**config.mk**
```make
export PLATFORM = ihp-sg13g2
export DESIGN_NAME = fft_stream_host
export DESIGN_NICKNAME = d
export VERILOG_FILES = /design/src/rtl/fft_stream_host.sv
export SDC_FILE = /design/constraint.sdc
export NUM_CORES = 1
export LEC_CHECK = 0
export BUFFER_PORTS_ARGS = -buffer_cell sg13g2_buf_2
export CAP_MARGIN = 25
export CORE_UTILIZATION = 40
export DETAILED_ROUTE_END_ITERATION = 10
export PLACE_DENSITY = 0.68
export SLEW_MARGIN = 20
export SYNTH_ARGS = -nofsm -noshare
export SYNTH_HDL_FRONTEND = slang
export SYNTH_SLANG_ARGS = --single-unit
```
**constraint.sdc**
```tcl
create_clock -name i_clk -period 3.3 [get_ports i_clk]
set_clock_uncertainty 0.2 [all_clocks]
set_input_delay 0.66 -clock i_clk [delete_from_list [all_inputs] [get_ports i_clk]]
set_output_delay 0.66 -clock i_clk [all_outputs]
set_load 0.03 [all_outputs]
```
**src/rtl/fft_stream_host.sv**
```systemverilog
// Host-side stimulus/collector for the FFT bridge: streams N source-RAM samples out on AR,
// then collects N results from AW into the result RAM.
module fft_stream_host #(
  parameter int DATA_WIDTH = 32,
  parameter int IDX_WIDTH  = 12
) (
  input  logic                  i_clk,
  input  logic                  i_rst,
  input  logic                  i_START,
  input  logic [IDX_WIDTH-1:0]  i_SAMPLES_NUMBER,
  output logic                  o_BUSY,
  output logic                  o_DONE,
  output logic                  o_ERR,
  output logic [IDX_WIDTH-1:0]  o_SRC_INDEX,
  output logic                  o_SRC_READ,
  input  logic [DATA_WIDTH-1:0] i_SRC_DATA,
  output logic                  o_ARVALID,
  output logic [DATA_WIDTH-1:0] o_ARDATA,
  input  logic                  i_ARREADY,
  input  logic                  i_AWVALID,
  input  logic [DATA_WIDTH-1:0] i_AWDATA,
  output logic                  o_AWREADY,
  output logic                  o_DST_WRITE,
  output logic [IDX_WIDTH-1:0]  o_DST_INDEX,
  output logic [DATA_WIDTH-1:0] o_DST_DATA
);

  typedef enum logic [2:0] {IDLE, SEND, WAIT_RESULT, RECV, DONE} state_e;

  state_e                      state_q;
  logic [IDX_WIDTH-1:0]        n_q, rd_cnt_q, tx_cnt_q, rx_cnt_q;
  logic [1:0][DATA_WIDTH-1:0]  fifo_q;
  logic                        wp_q, rp_q, pend_q, err_q;
  logic [1:0]                  occ_q, occ_d;
  logic                        ar_fire, aw_fire, src_read;

  assign o_ARVALID = (occ_q != 2'd0);
  assign o_ARDATA  = o_ARVALID ? fifo_q[rp_q] : '0;
  assign ar_fire   = o_ARVALID & i_ARREADY;
  assign o_AWREADY = (state_q == WAIT_RESULT) || (state_q == RECV);
  assign aw_fire   = i_AWVALID & o_AWREADY;

  // Counting the pop of this cycle lets a read overlap a transfer, sustaining one sample per cycle;
  // occupancy plus in-flight reads never exceeds two.
  assign occ_d    = occ_q + {1'b0, pend_q} - {1'b0, ar_fire};
  assign src_read = (state_q == SEND) && (rd_cnt_q < n_q) && (occ_q != 2'd2) && (occ_d < 2'd2);

  assign o_SRC_READ  = src_read;
  assign o_SRC_INDEX = rd_cnt_q;
  assign o_DST_WRITE = aw_fire;
  assign o_DST_INDEX = rx_cnt_q;
  assign o_DST_DATA  = aw_fire ? i_AWDATA : '0;
  assign o_BUSY      = (state_q != IDLE);
  assign o_DONE      = (state_q == DONE);
  assign o_ERR       = err_q;

  always_ff @(posedge i_clk) begin
    if (i_rst) begin
      state_q  <= IDLE;
      n_q      <= '0;
      rd_cnt_q <= '0;
      tx_cnt_q <= '0;
      rx_cnt_q <= '0;
      fifo_q   <= '0;
      wp_q     <= 1'b0;
      rp_q     <= 1'b0;
      occ_q    <= 2'd0;
      pend_q   <= 1'b0;
      err_q    <= 1'b0;
    end else begin
      err_q  <= 1'b0;
      pend_q <= src_read;
      occ_q  <= occ_d;
      if (src_read) rd_cnt_q <= rd_cnt_q + 1'b1;
      if (pend_q) begin
        fifo_q[wp_q] <= i_SRC_DATA;
        wp_q         <= ~wp_q;
      end
      if (ar_fire) begin
        rp_q     <= ~rp_q;
        tx_cnt_q <= tx_cnt_q + 1'b1;
      end
      if (aw_fire) rx_cnt_q <= rx_cnt_q + 1'b1;

      case (state_q)
        IDLE: begin
          if (i_START) begin
            if (i_SAMPLES_NUMBER != '0) begin
              n_q      <= i_SAMPLES_NUMBER;
              rd_cnt_q <= '0;
              tx_cnt_q <= '0;
              rx_cnt_q <= '0;
              state_q  <= SEND;
            end else begin
              err_q <= 1'b1;
            end
          end
        end
        SEND: begin
          if (ar_fire && (tx_cnt_q == n_q - 1'b1)) state_q <= WAIT_RESULT;
        end
        WAIT_RESULT, RECV: begin
          if (aw_fire) state_q <= (rx_cnt_q == n_q - 1'b1) ? DONE : RECV;
        end
        DONE:    state_q <= IDLE;
        default: state_q <= IDLE;
      endcase
    end
  end

endmodule
```
==> results of run 1 <==
cell type report:
type	count	area (um^2)	share of cell area [%]
multi-input cells	659	5980	36.3
flip-flops and latches	121	5930	36.0
repair buffers	236	2030	12.3
clock buffers	49	1500	9.13
tie cells	121	878	5.33
inverters	23	125	0.760
clock inverters	7	38.1	0.231
per-layer routing:
layer / track usage, % / vias to the layer above / wire length, um
Metal1: - / 3520 / -
Metal2: 19.9 / 2823 / 14600
Metal3: 13.5 / 70 / 13200
Metal4: 0 / 2 / 353
Metal5: 0 / - / 10
stage by stage:
stage / instances / instance area [um^2] / worst slack (ns) / util (%) / power, mW
global route: 1216 / 16500 / 0.493 / 53.4 / 4.47
finish: 1216 / 16500 / 0.598 / 53.4 / 4.33
floorplan: 996 / 13600 / 1.04 / - / 2.24
global placement: 1160 / 14900 / 0.770 / 48.4 / 2.32
CTS: 1216 / 16500 / 0.619 / 53.4 / 4.36
detailed placement: 1160 / 14900 / 0.722 / 48.4 / 2.33
critical path: stages (launching register included):
cell	delay [ns]
dfrbpq_1	0.26
nor2b_1	0.11
a221oi_1	0.31
o21ai_1	0.14
a221oi_1	0.21
a21oi_2	0.13
nor2_1	0.11
inv_1	0.08
buf_2	0.12
kinds of logic after synthesis:
group | after synthesis | share of synthesized area, %
simple gates | 441 | 28.7
compound gates | 170 | 12.8
flops | 121 | 46.7
buf+inv | 95 | 6.13
xor+xnor | 45 | 5.15
mux | 3 | 0.429
other cells | 1 | 0.0572
cell usage after synthesis, drive strengths merged:
cell	instances	area (um^2)
o21ai	29	263
mux2	3	54.4
and3	5	63.5
or2	4	36.3
dfrbpq	121	5930
nand3	19	172
nand3b	3	38.1
or3	6	76.2
nand2b	45	408
nand2	205	1490
nor3	13	118
nand4	7	76.2
a21oi	127	1190
nor4	10	109
nor2	54	396
nor2b	25	227
inv	23	125
tiehi	1	7.26
and2	40	363
a22oi	7	75.9
xnor2	19	276
xor2	26	377
a21o	3	38.1
or4	1	14.5
and4	4	58.1
a221oi	4	58.1
buf	72	653
power groups by stage:
stage | sequential, mW | combinational [mW] | clock, mW
detailed placement | 2.08 | 0.250 | 0
CTS | 2.06 | 0.251 | 2.04
floorplan | 2.07 | 0.175 | 0
finish | 2.06 | 0.253 | 2.02
global route | 2.06 | 0.283 | 2.12
global placement | 2.08 | 0.247 | 0
sequential cells by signal (all words and copies together), names as in the netlist, 2 cells and up:
name and count:
o_SRC_INDEX 12, o_DST_INDEX 12, state_q 3, n_q 12, occ_q 2, fifo_q 64, tx_cnt_q 12
worst max-delay path by stage:
stage                   start          to  slack (ns)  cells after the start
finish                 n_q[0]  o_SRC_READ        0.60                      8
global route           n_q[0]  o_SRC_READ        0.49                      8
CTS                    n_q[0]  o_SRC_READ        0.62                      8
detailed placement  i_ARREADY  o_SRC_READ        0.72                      9
global placement    i_ARREADY  o_SRC_READ        0.77                      9
floorplan           i_ARREADY  o_SRC_READ        1.04                      7
==> metrics.md, run 1 <==
| Metric | Value |
|---|---|
| Routed len/inst | 23.1 um |
| Post-Syn Area | 12700 um^2 |
| Crit path arrival time | 1.84 ns |
| Die Span X | 213 um |
| Final RePlAce weighted congestion | 0.538 |
| Max Slew Vio Count | 0 |
| RSZ-0062 raised after global routing | false |
| Clock Latency Late Sink | 0.37 ns |
| Postcts setup bufs | 0 |
| Net Sw Frac | 17.4% |
| Hold Vio Cnt, Final | 0 |
| Yosys Warn Count | 1 |
| Crit path time final | 2.70 ns |
| Nets@finish | 1292 |
| Clock slew at reported path FFs | 0.02 ns |
| Violated checks | fanout limit |
| Max-fanout violation count | 1 |
| Clk root buf | buf_8 |
| Reg2Reg Depth | 9 |
| Worst endpoint required time | 2.44 ns |
| Synth Instances | 876 |
| Vias in the first global route | 6509 |
| Initial antenna violation count | 0 |
| I/O Pins | 176 |
| Worst hold slack | 0.0955 ns |
| HP Class | reg2reg |
| Crit share post-route | 81.9% |
| Most frequent cells in the layout | nand2_1 (205), buf_2 (175), dfrbpq_1 (121), tiehi (121), a21oi_1 (120) |
| FF+latch count, synth | 121 |
| Cell Int Power | 3.58 mW |
| Mean Syn Cell Area | 14.5 um^2 |
| Vias per cell | 5.28 |
| Crit start category | flop |
| Sum Neg Setup Slack | 0 ns |
| F_max | 370 MHz |
| Slew @ Worst Pin | 0.353 ns |
| Htree depth | 5 |
| TritonCTS buffer count | 49 |
| Remaining Overflow, GRT | 0 |
| CTS max path bufs | 3 |
| CTS tree | built |
| Hold Path Origin | fifo_q[26] |
| Setup Crit Path Kind | reg2out |
| Reg-to-reg startpoint | n_q[0] |
| Num rows | 46 |
| Hold depth | 2 |
| Leak | 977 nW |
| Drt drc | 0 |
| Overall routing resource usage | 8.20% |
| Hold EP | fifo_q[26] |
| First drt pass iteration count | 4 |
| Routed vias | 6415 |
| Power share of the combinational group | 5.8% |
| Tapcells | 0 |
| 1st-iter DRT viols | 293 |
| Placed wire-length estimate | 22100 um |
| Antenna Diode Count | 0 |
| Leading cell type in the layout, fill and taps excluded | nand2_1 |
| Area growth syn-to-layout | 29.9% |
| Peak VDD IR | 9.62 mV |
| Cts-stage hold buffer count | 0 |
| Final ANT Viol Nets | 0 |
| First-pass GRT wire length | 43200 um |
| Largest net degree at the start of global routing | 17 |
| Starting Density | 41.1% |
| IO buf count | 175 |
| Clock power frac | 46.6% |
| Seq pwr share | 47.6% |
| Post-CTS sizing | 0 |
| DIE AREA | 45400 um^2 |
| Outcome | complete, but fails checks |
| PD cells | 263 nW/um^2 |
| Worst reg-to-reg setup slack | 1.05 ns |
| TritonCTS Sinks | 121 |
| # setup viols final | 0 |
| FF-to-FF End | o_SRC_INDEX[10] |
| Psw | 0.754 mW |
| Routed WL | 28100 um |
| Sequential element share of the synthesized area | 46.7% |
| Worst Setup End Kind | output port |
| Rel. slew slack | 85.9% |
| Die extent in y | 213 um |
| Core Footprint | 30900 um^2 |
| Max Cap Viol | 0 |
| Synth cell types | 33 |
| Share of layout cells above drive strength 1 | 19.1% |
| CP max FO | 8 |
| Fillcell total | 1824 |
No activity file was read; power rests on OpenSTA's default activity.
==> run 2, diff against run 1 <==
Settings changed: PLACE_DENSITY 0.68 to 0.71.
Clock period 3.3 ns to 2.2 ns, I/O delays scaled along.
==> run 2 against run 1 <==
The flow finishes with violations (fanout limit, setup timing); first-iteration DRC count grew 1.7%; combinational power increased by 61%; clock-buffer cell count stayed put; critical path type unchanged; sequential power grew 50%.
==> metrics.md, run 2 (synthesis results as in run 1) <==
| Metric | Value |
|---|---|
| Util after Layout | 54.3% (+0.98 points) |
| Die Span X | 213 um (unchanged) |
| Violated checks | fanout limit, setup timing |
| DIE AREA | 45400 um^2 (unchanged) |
| Tapcells | 0 (unchanged) |
| Die extent in y | 213 um (unchanged) |
| 1st-iter DRT viols | 298 (+1.7%) |
| IO buf count | 175 (unchanged) |
| I/O Pins | 176 (unchanged) |
| HP Class | in2reg |
| TritonCTS Sinks | 121 (unchanged) |
| Final WS setup | -0.0401 ns (-0.638 ns) |
| Clock power frac | 46.4% (-0.2 points) |
| Sum Neg Setup Slack | -0.0401 ns (-0.0401 ns) |
| Max Cap Viol | 0 (unchanged) |
| Leading cell type in the layout, fill and taps excluded | nand2_1 |
| Worst hold slack | 0.0299 ns (-0.0656 ns) |
| Ordered list of cells on the worst path | nand2b_1 > a221oi_1 > buf_2 > o21ai_1 > a221oi_1 > a21oi_2 > nor2_2 > inv_2 > buf_8 |
| Crit share post-route | 102% |
| Final ANT Viol Nets | 0 (unchanged) |
| Peak VDD IR | 4.07 mV (-58%) |
| Largest net degree at the start of global routing | 17 (unchanged) |
| Seq pwr share | 47.4% (-0.2 points) |
| # setup viols final | 1 (+1) |
| Max-fanout violation count | 1 (unchanged) |
| Htree depth | 5 (unchanged) |
| Sequential cell area | 5940 um^2 (+0.21%) |
| F_max | 446 MHz |
| Cell Int Power | 5.39 mW (+50%) |
| CTS tree | built |
| TritonCTS buffer count | 49 (unchanged) |
| Vias per cell | 5.22 (-1.0%) |
| Clock Latency Late Sink | 0.37 ns (about the same) |
| Antenna Diode Count | 0 (unchanged) |
| Total power draw | 6.52 mW (+51%) |
| Number of flip-flops in the largest register | 64 (unchanged) |
| Slowest CP cell | a221oi_1 |
| Routed len/inst | 23.0 um (-0.66%) |
| Share of layout cells above drive strength 1 | 20.7% (+1.6 points) |
| First drt pass iteration count | 5 (+1) |
| Worst endpoint required time | 1.56 ns (-0.88 ns) |
| Remaining Overflow, GRT | 0 (unchanged) |
| Leak | 966 nW (-1.1%) |
| Placed wire-length estimate | 22500 um (+1.8%) |
| Fillcell total | 1794 (-1.6%) |
| Most frequent cells in the layout | nand2_1 (205), buf_2 (182), tiehi (121), a21oi_1 (119), dfrbpq_1 (114) |
| First-pass GRT wire length | 44000 um (+2.0%) |
| Hold Vio Cnt, Final | 0 (unchanged) |
| Most frequent CP cell | a221oi_1 |
| Starting Density | 41.1% (unchanged) |
| Final RePlAce weighted congestion | 0.527 (-2.0%) |
| Crit path arrival time | 1.60 ns (-0.24 ns) |
| Core Footprint | 30900 um^2 (unchanged) |
| Area of the multi-input gates | 5990 um^2 (+0.15%) |
| Slew @ Worst Pin | 0.419 ns (+0.0658 ns) |
| Largest stage delay, worst path | 0.24 ns (-0.07 ns) |
| Overall routing resource usage | 8.35% (+0.15 points) |
| Drt drc | 0 (unchanged) |
| Area growth syn-to-layout | 32.3% |
| Hold depth | 2 (unchanged) |
| Outcome | complete, but fails checks |
| Net Sw Frac | 17.4% (+0.019 points) |
| Routed vias | 6474 (+0.92%) |
| Max Slew Vio Count | 0 (unchanged) |
| Worst Setup End Kind | output port |
| Vias in the first global route | 6553 (+0.68%) |
| RSZ-0062 raised after global routing | true |
| Nets@finish | 1316 (+1.9%) |
| Crit path time final | 2.24 ns |
| Power share of the combinational group | 6.2% (+0.4 points) |
| Rel. slew slack | 83.3% (-2.6 points) |
| Clock slew at reported path FFs | 0.02 ns (about the same) |
| Reg2Reg Depth | 13 (+4) |
| Routed WL | 28500 um (+1.3%) |
| Crit start category | flop |
| Top reg by flops | fifo_q |
| Clk root buf | buf_8 |
| Initial antenna violation count | 0 (unchanged) |
| Num rows | 46 (unchanged) |
| CTS max path bufs | 3 (unchanged) |
| Psw | 1.14 mW (+51%) |
| Setup Crit Path Kind | reg2out |
| PD cells | 389 nW/um^2 (+48%) |
| CP max FO | 4 (-4) |
[run 2: per-stage QoR]
step                      setup slack, ns  instance area [um^2]  instances
after global placement              0.105                 15100       1172
after detailed placement           0.0756                 15100       1172
after CTS                         0.00339                 16700       1238
after global routing               -0.165                 16800       1240
final                             -0.0401                 16800       1240
after floorplan                     0.325                 13600        996
[run 2: power groups by stage]
stage | clock network, mW | logic, mW | registers [mW]
2_1_floorplan | 0 | 0.263 | 3.10
3_3_place_gp | 0 | 0.377 | 3.11
3_5_place_dp | 0 | 0.383 | 3.11
4_1_cts | 3.06 | 0.396 | 3.09
5_1_grt | 3.19 | 0.453 | 3.10
6_report | 3.02 | 0.407 | 3.09
[run 2: what timing repair did]
action	CTS	global route
setup buffers	10	6
endpoints found under the setup margin	1	22
pin swaps	3	9
gates resized for setup	9	7
hold buffers	0	0
gates cloned	0	0
[run 2: worst paths after layout]
| check | slack, ns | to | startpoint |
|---|---|---|---|
| max reg2reg | 0.19 | o_SRC_INDEX[3] | n_q[1] |
| min | 0.03 | n_q[9] | i_rst |
| max | -0.04 | o_SRC_READ | n_q[1] |
| min reg2reg | 0.10 | fifo_q[16] | fifo_q[16] |
[run 2: layout make-up]
class / instances / share of cell area (%)
Sequential cell: 121 / 35.4
Tie cell: 121 / 5.23
Multi-Input combinational cell: 659 / 35.7
Clock buffer: 49 / 8.96
Timing Repair Buffer: 260 / 13.7
Inverter: 23 / 0.778
Clock inverter: 7 / 0.227
[run 2: per-layer routing]
layer | vias to the layer above | GRT usage, % | routed length [um]
Metal5 | - | 0 | 0
Metal4 | 0 | 0.0390 | 533
Metal3 | 104 | 14.0 | 13400
Metal2 | 2818 | 20.0 | 14600
Metal1 | 3552 | - | -
[run 2: worst max-delay path, delay by kind of cell, from the launching register on]
| kind | cells | cell delay [ns] |
|---|---|---|
| AOI/OAI and AO/OA | 4 | 0.59 |
| buffers and inverters | 3 | 0.26 |
| DFF | 1 | 0.19 |
| and+or+nand+nor | 2 | 0.17 |
==> run 3, diff against run 2 <==
Settings changed: HOLD_SLACK_MARGIN set to 0.03.
==> run 3 against run 2 <==
The flow finishes with violations (fanout limit); hold slack improved by 0.026 ns; clock-buffer cell count did not move; combinational power rose by 2%; critical endpoint unchanged; highest routed layer unchanged; routed wire length rose by 0.14%; core utilization rose by 0.37 points; cell count rose by 0.56%; first-iteration DRC count fell by 4.0%.
==> metrics.md, run 3 (synthesis results as in run 1) <==
| Metric | Value |
|---|---|
| Outcome | complete, but fails checks |
| Violated checks | fanout limit |
| Setup Crit Path Kind | reg2out |
| Slowest CP cell | a221oi_1 |
| Top reg by flops | fifo_q |
| Most frequent CP cell | a221oi_1 |
| Worst endpoint required time | 1.56 ns (about the same) |
| IO buf count | 175 (unchanged) |
| HP Class | in2reg |
| Nets@finish | 1323 (+0.53%) |
| Clock slew at reported path FFs | 0.02 ns (about the same) |
| First drt pass iteration count | 4 (-1) |
| Max Slew Vio Count | 0 (unchanged) |
| Post-Layout Cell Count | 1247 (+0.56%) |
| CP max FO | 4 (unchanged) |
| Vias in the first global route | 6569 (+0.24%) |
| Ordered list of cells on the worst path | nand2b_1 > a221oi_1 > buf_2 > o21ai_1 > a221oi_1 > a21oi_2 > nor2_2 > inv_2 > buf_8 |
| Die extent in y | 213 um (unchanged) |
| Starting Density | 41.1% (unchanged) |
| TritonCTS buffer count | 49 (unchanged) |
| Core Footprint | 30900 um^2 (unchanged) |
| First-pass GRT wire length | 44100 um (+0.20%) |
| Reg2Reg Depth | 14 (+1) |
| Overall routing resource usage | 8.37% (+0.017 points) |
| Hold depth | 3 (+1) |
| RSZ-0062 raised after global routing | true |
| Crit path arrival time | 1.55 ns (-0.05 ns) |
| Remaining Overflow, GRT | 0 (unchanged) |
| Most frequent cells in the layout | nand2_1 (205), buf_2 (182), tiehi (121), a21oi_1 (119), dfrbpq_1 (114) |
| DIE AREA | 45400 um^2 (unchanged) |
| Total power draw | 6.53 mW (+0.12%) |
| Leak | 961 nW (-0.45%) |
| Largest net degree at the start of global routing | 17 (unchanged) |
| Metal4 Wirelength | 605 um (+14%) |
| Worst hold slack | 0.0561 ns (+0.0262 ns) |
| 1st-iter DRT viols | 286 (-4.0%) |
| F_max | 457 MHz (+2.4%) |
| Rel. slew slack | 82.9% (-0.34 points) |
| Worst Setup End Kind | output port |
| Clock Latency Late Sink | 0.37 ns (about the same) |
| Tapcells | 0 (unchanged) |
| Hold Vio Cnt, Final | 0 (unchanged) |
| Routed vias | 6463 (-0.17%) |
| Reg-to-reg startpoint | n_q[0] |
| Final WS setup | 0.0130 ns (+0.0531 ns) |
| Routed Metal2 length | 14500 um (-0.15%) |
| Leading cell type in the layout, fill and taps excluded | nand2_1 |
| Htree depth | 5 (unchanged) |
| Crit start category | flop |
| Die Span X | 213 um (unchanged) |
| Placed inst area | 15100 um^2 (unchanged) |
| Placed Cells | 1172 (unchanged) |
| Final ANT Viol Nets | 0 (unchanged) |
| Sum Neg Setup Slack | 0 ns (+0.0401 ns) |
| Max-fanout violation count | 1 (unchanged) |
| Util after Layout | 54.7% (+0.37 points) |
| Peak VDD IR | 4.09 mV (+0.46%) |
| Max Cap Viol | 0 (unchanged) |
| CTS max path bufs | 3 (unchanged) |
| Slew @ Worst Pin | 0.428 ns (+0.00865 ns) |
| Post-route cell area | 16900 um^2 (+0.68%) |
| Placed wire-length estimate | 22500 um (unchanged) |
| Crit path time final | 2.19 ns (-0.0531 ns) |
| I/O Pins | 176 (unchanged) |
| CTS tree | built |
| Pre-CTS setup slack | 0.0756 ns (unchanged) |
| Share of layout cells above drive strength 1 | 20.6% (-0.12 points) |
| Initial antenna violation count | 0 (unchanged) |
| Routed wl Metal3 | 13400 um (about the same) |
| Routed len/inst | 22.9 um (-0.42%) |
| TritonCTS Sinks | 121 (unchanged) |
| Vias per cell | 5.18 (-0.73%) |
| PD cells | 387 nW/um^2 (-0.55%) |
| Routed WL | 28500 um (+0.14%) |
| Crit share post-route | 99.4% (-2.4 points) |
| FF-to-FF End | o_SRC_INDEX[8] |
| Antenna Diode Count | 0 (unchanged) |
| Worst reg-to-reg setup slack | 0.24 ns (+0.05 ns) |
| Hold EP | n_q[8] |
| Area growth syn-to-layout | 33.2% |
| Drt drc | 0 (unchanged) |
| Final RePlAce weighted congestion | 0.527 (unchanged) |
| Largest stage delay, worst path | 0.21 ns (-0.03 ns) |
| # setup viols final | 0 (-1) |
| Hold Path Origin | i_SAMPLES_NUMBER[8] |
| Num rows | 46 (unchanged) |
| Number of flip-flops in the largest register | 64 (unchanged) |
| Clk root buf | buf_8 |
run 3: cell type report:
| class | instances | area [um^2] |
|---|---|---|
| multi-input cells | 659 | 5990 |
| clock buffers | 49 | 1500 |
| flip-flops and latches | 121 | 5940 |
| inverters | 23 | 131 |
| tie cells | 121 | 878 |
| fillers | 1787 | 14000 |
| repair buffers | 267 | 2420 |
| clock inverters | 7 | 38.1 |
run 3: where the power goes:
part,total [mW],internal [mW],switching [mW]
Sequential,3.09,3.06,0.0298
Combinational,0.414,0.170,0.243
Clock,3.03,2.16,0.865
Total,6.53,5.39,1.14
run 3: per-layer routing:
layer	GRT usage (%)	share of wire, %	up-vias
Metal3	14.0	47	98
Metal5	0	0	-
Metal2	20.0	51	2796
Metal4	0.0390	2.1	0
Metal1	-	-	3569
run 3: repair_timing:
item,4_1_cts,5_1_grt
hold endpoints to repair,4,4
hold buffers,4,3
pin swaps,3,9
gates resized for setup,9,7
setup buffers,10,6
setup endpoints to repair,1,22
run 3: how the worst max path moves through the flow:
stage / from / end / slack (ns) / cells past startpoint
2_1_floorplan: i_AWVALID / o_DST_INDEX[11] / 0.32 / 10
3_3_place_gp: i_ARREADY / o_SRC_READ / 0.11 / 9
3_5_place_dp: i_ARREADY / o_SRC_READ / 0.08 / 9
4_1_cts: o_SRC_INDEX[2] / o_SRC_READ / 0.003 / 9
5_1_grt: n_q[1] / o_SRC_READ / -0.16 / 9
6_report: n_q[1] / o_SRC_READ / 0.01 / 9
run 3: critical path: cells and delay by family (launching register included):
family / cells / cell delay, ns
and+or+nand+nor: 2 / 0.17
AOI/OAI and AO/OA: 4 / 0.54
buffers and inverters: 3 / 0.28
DFF: 1 / 0.19
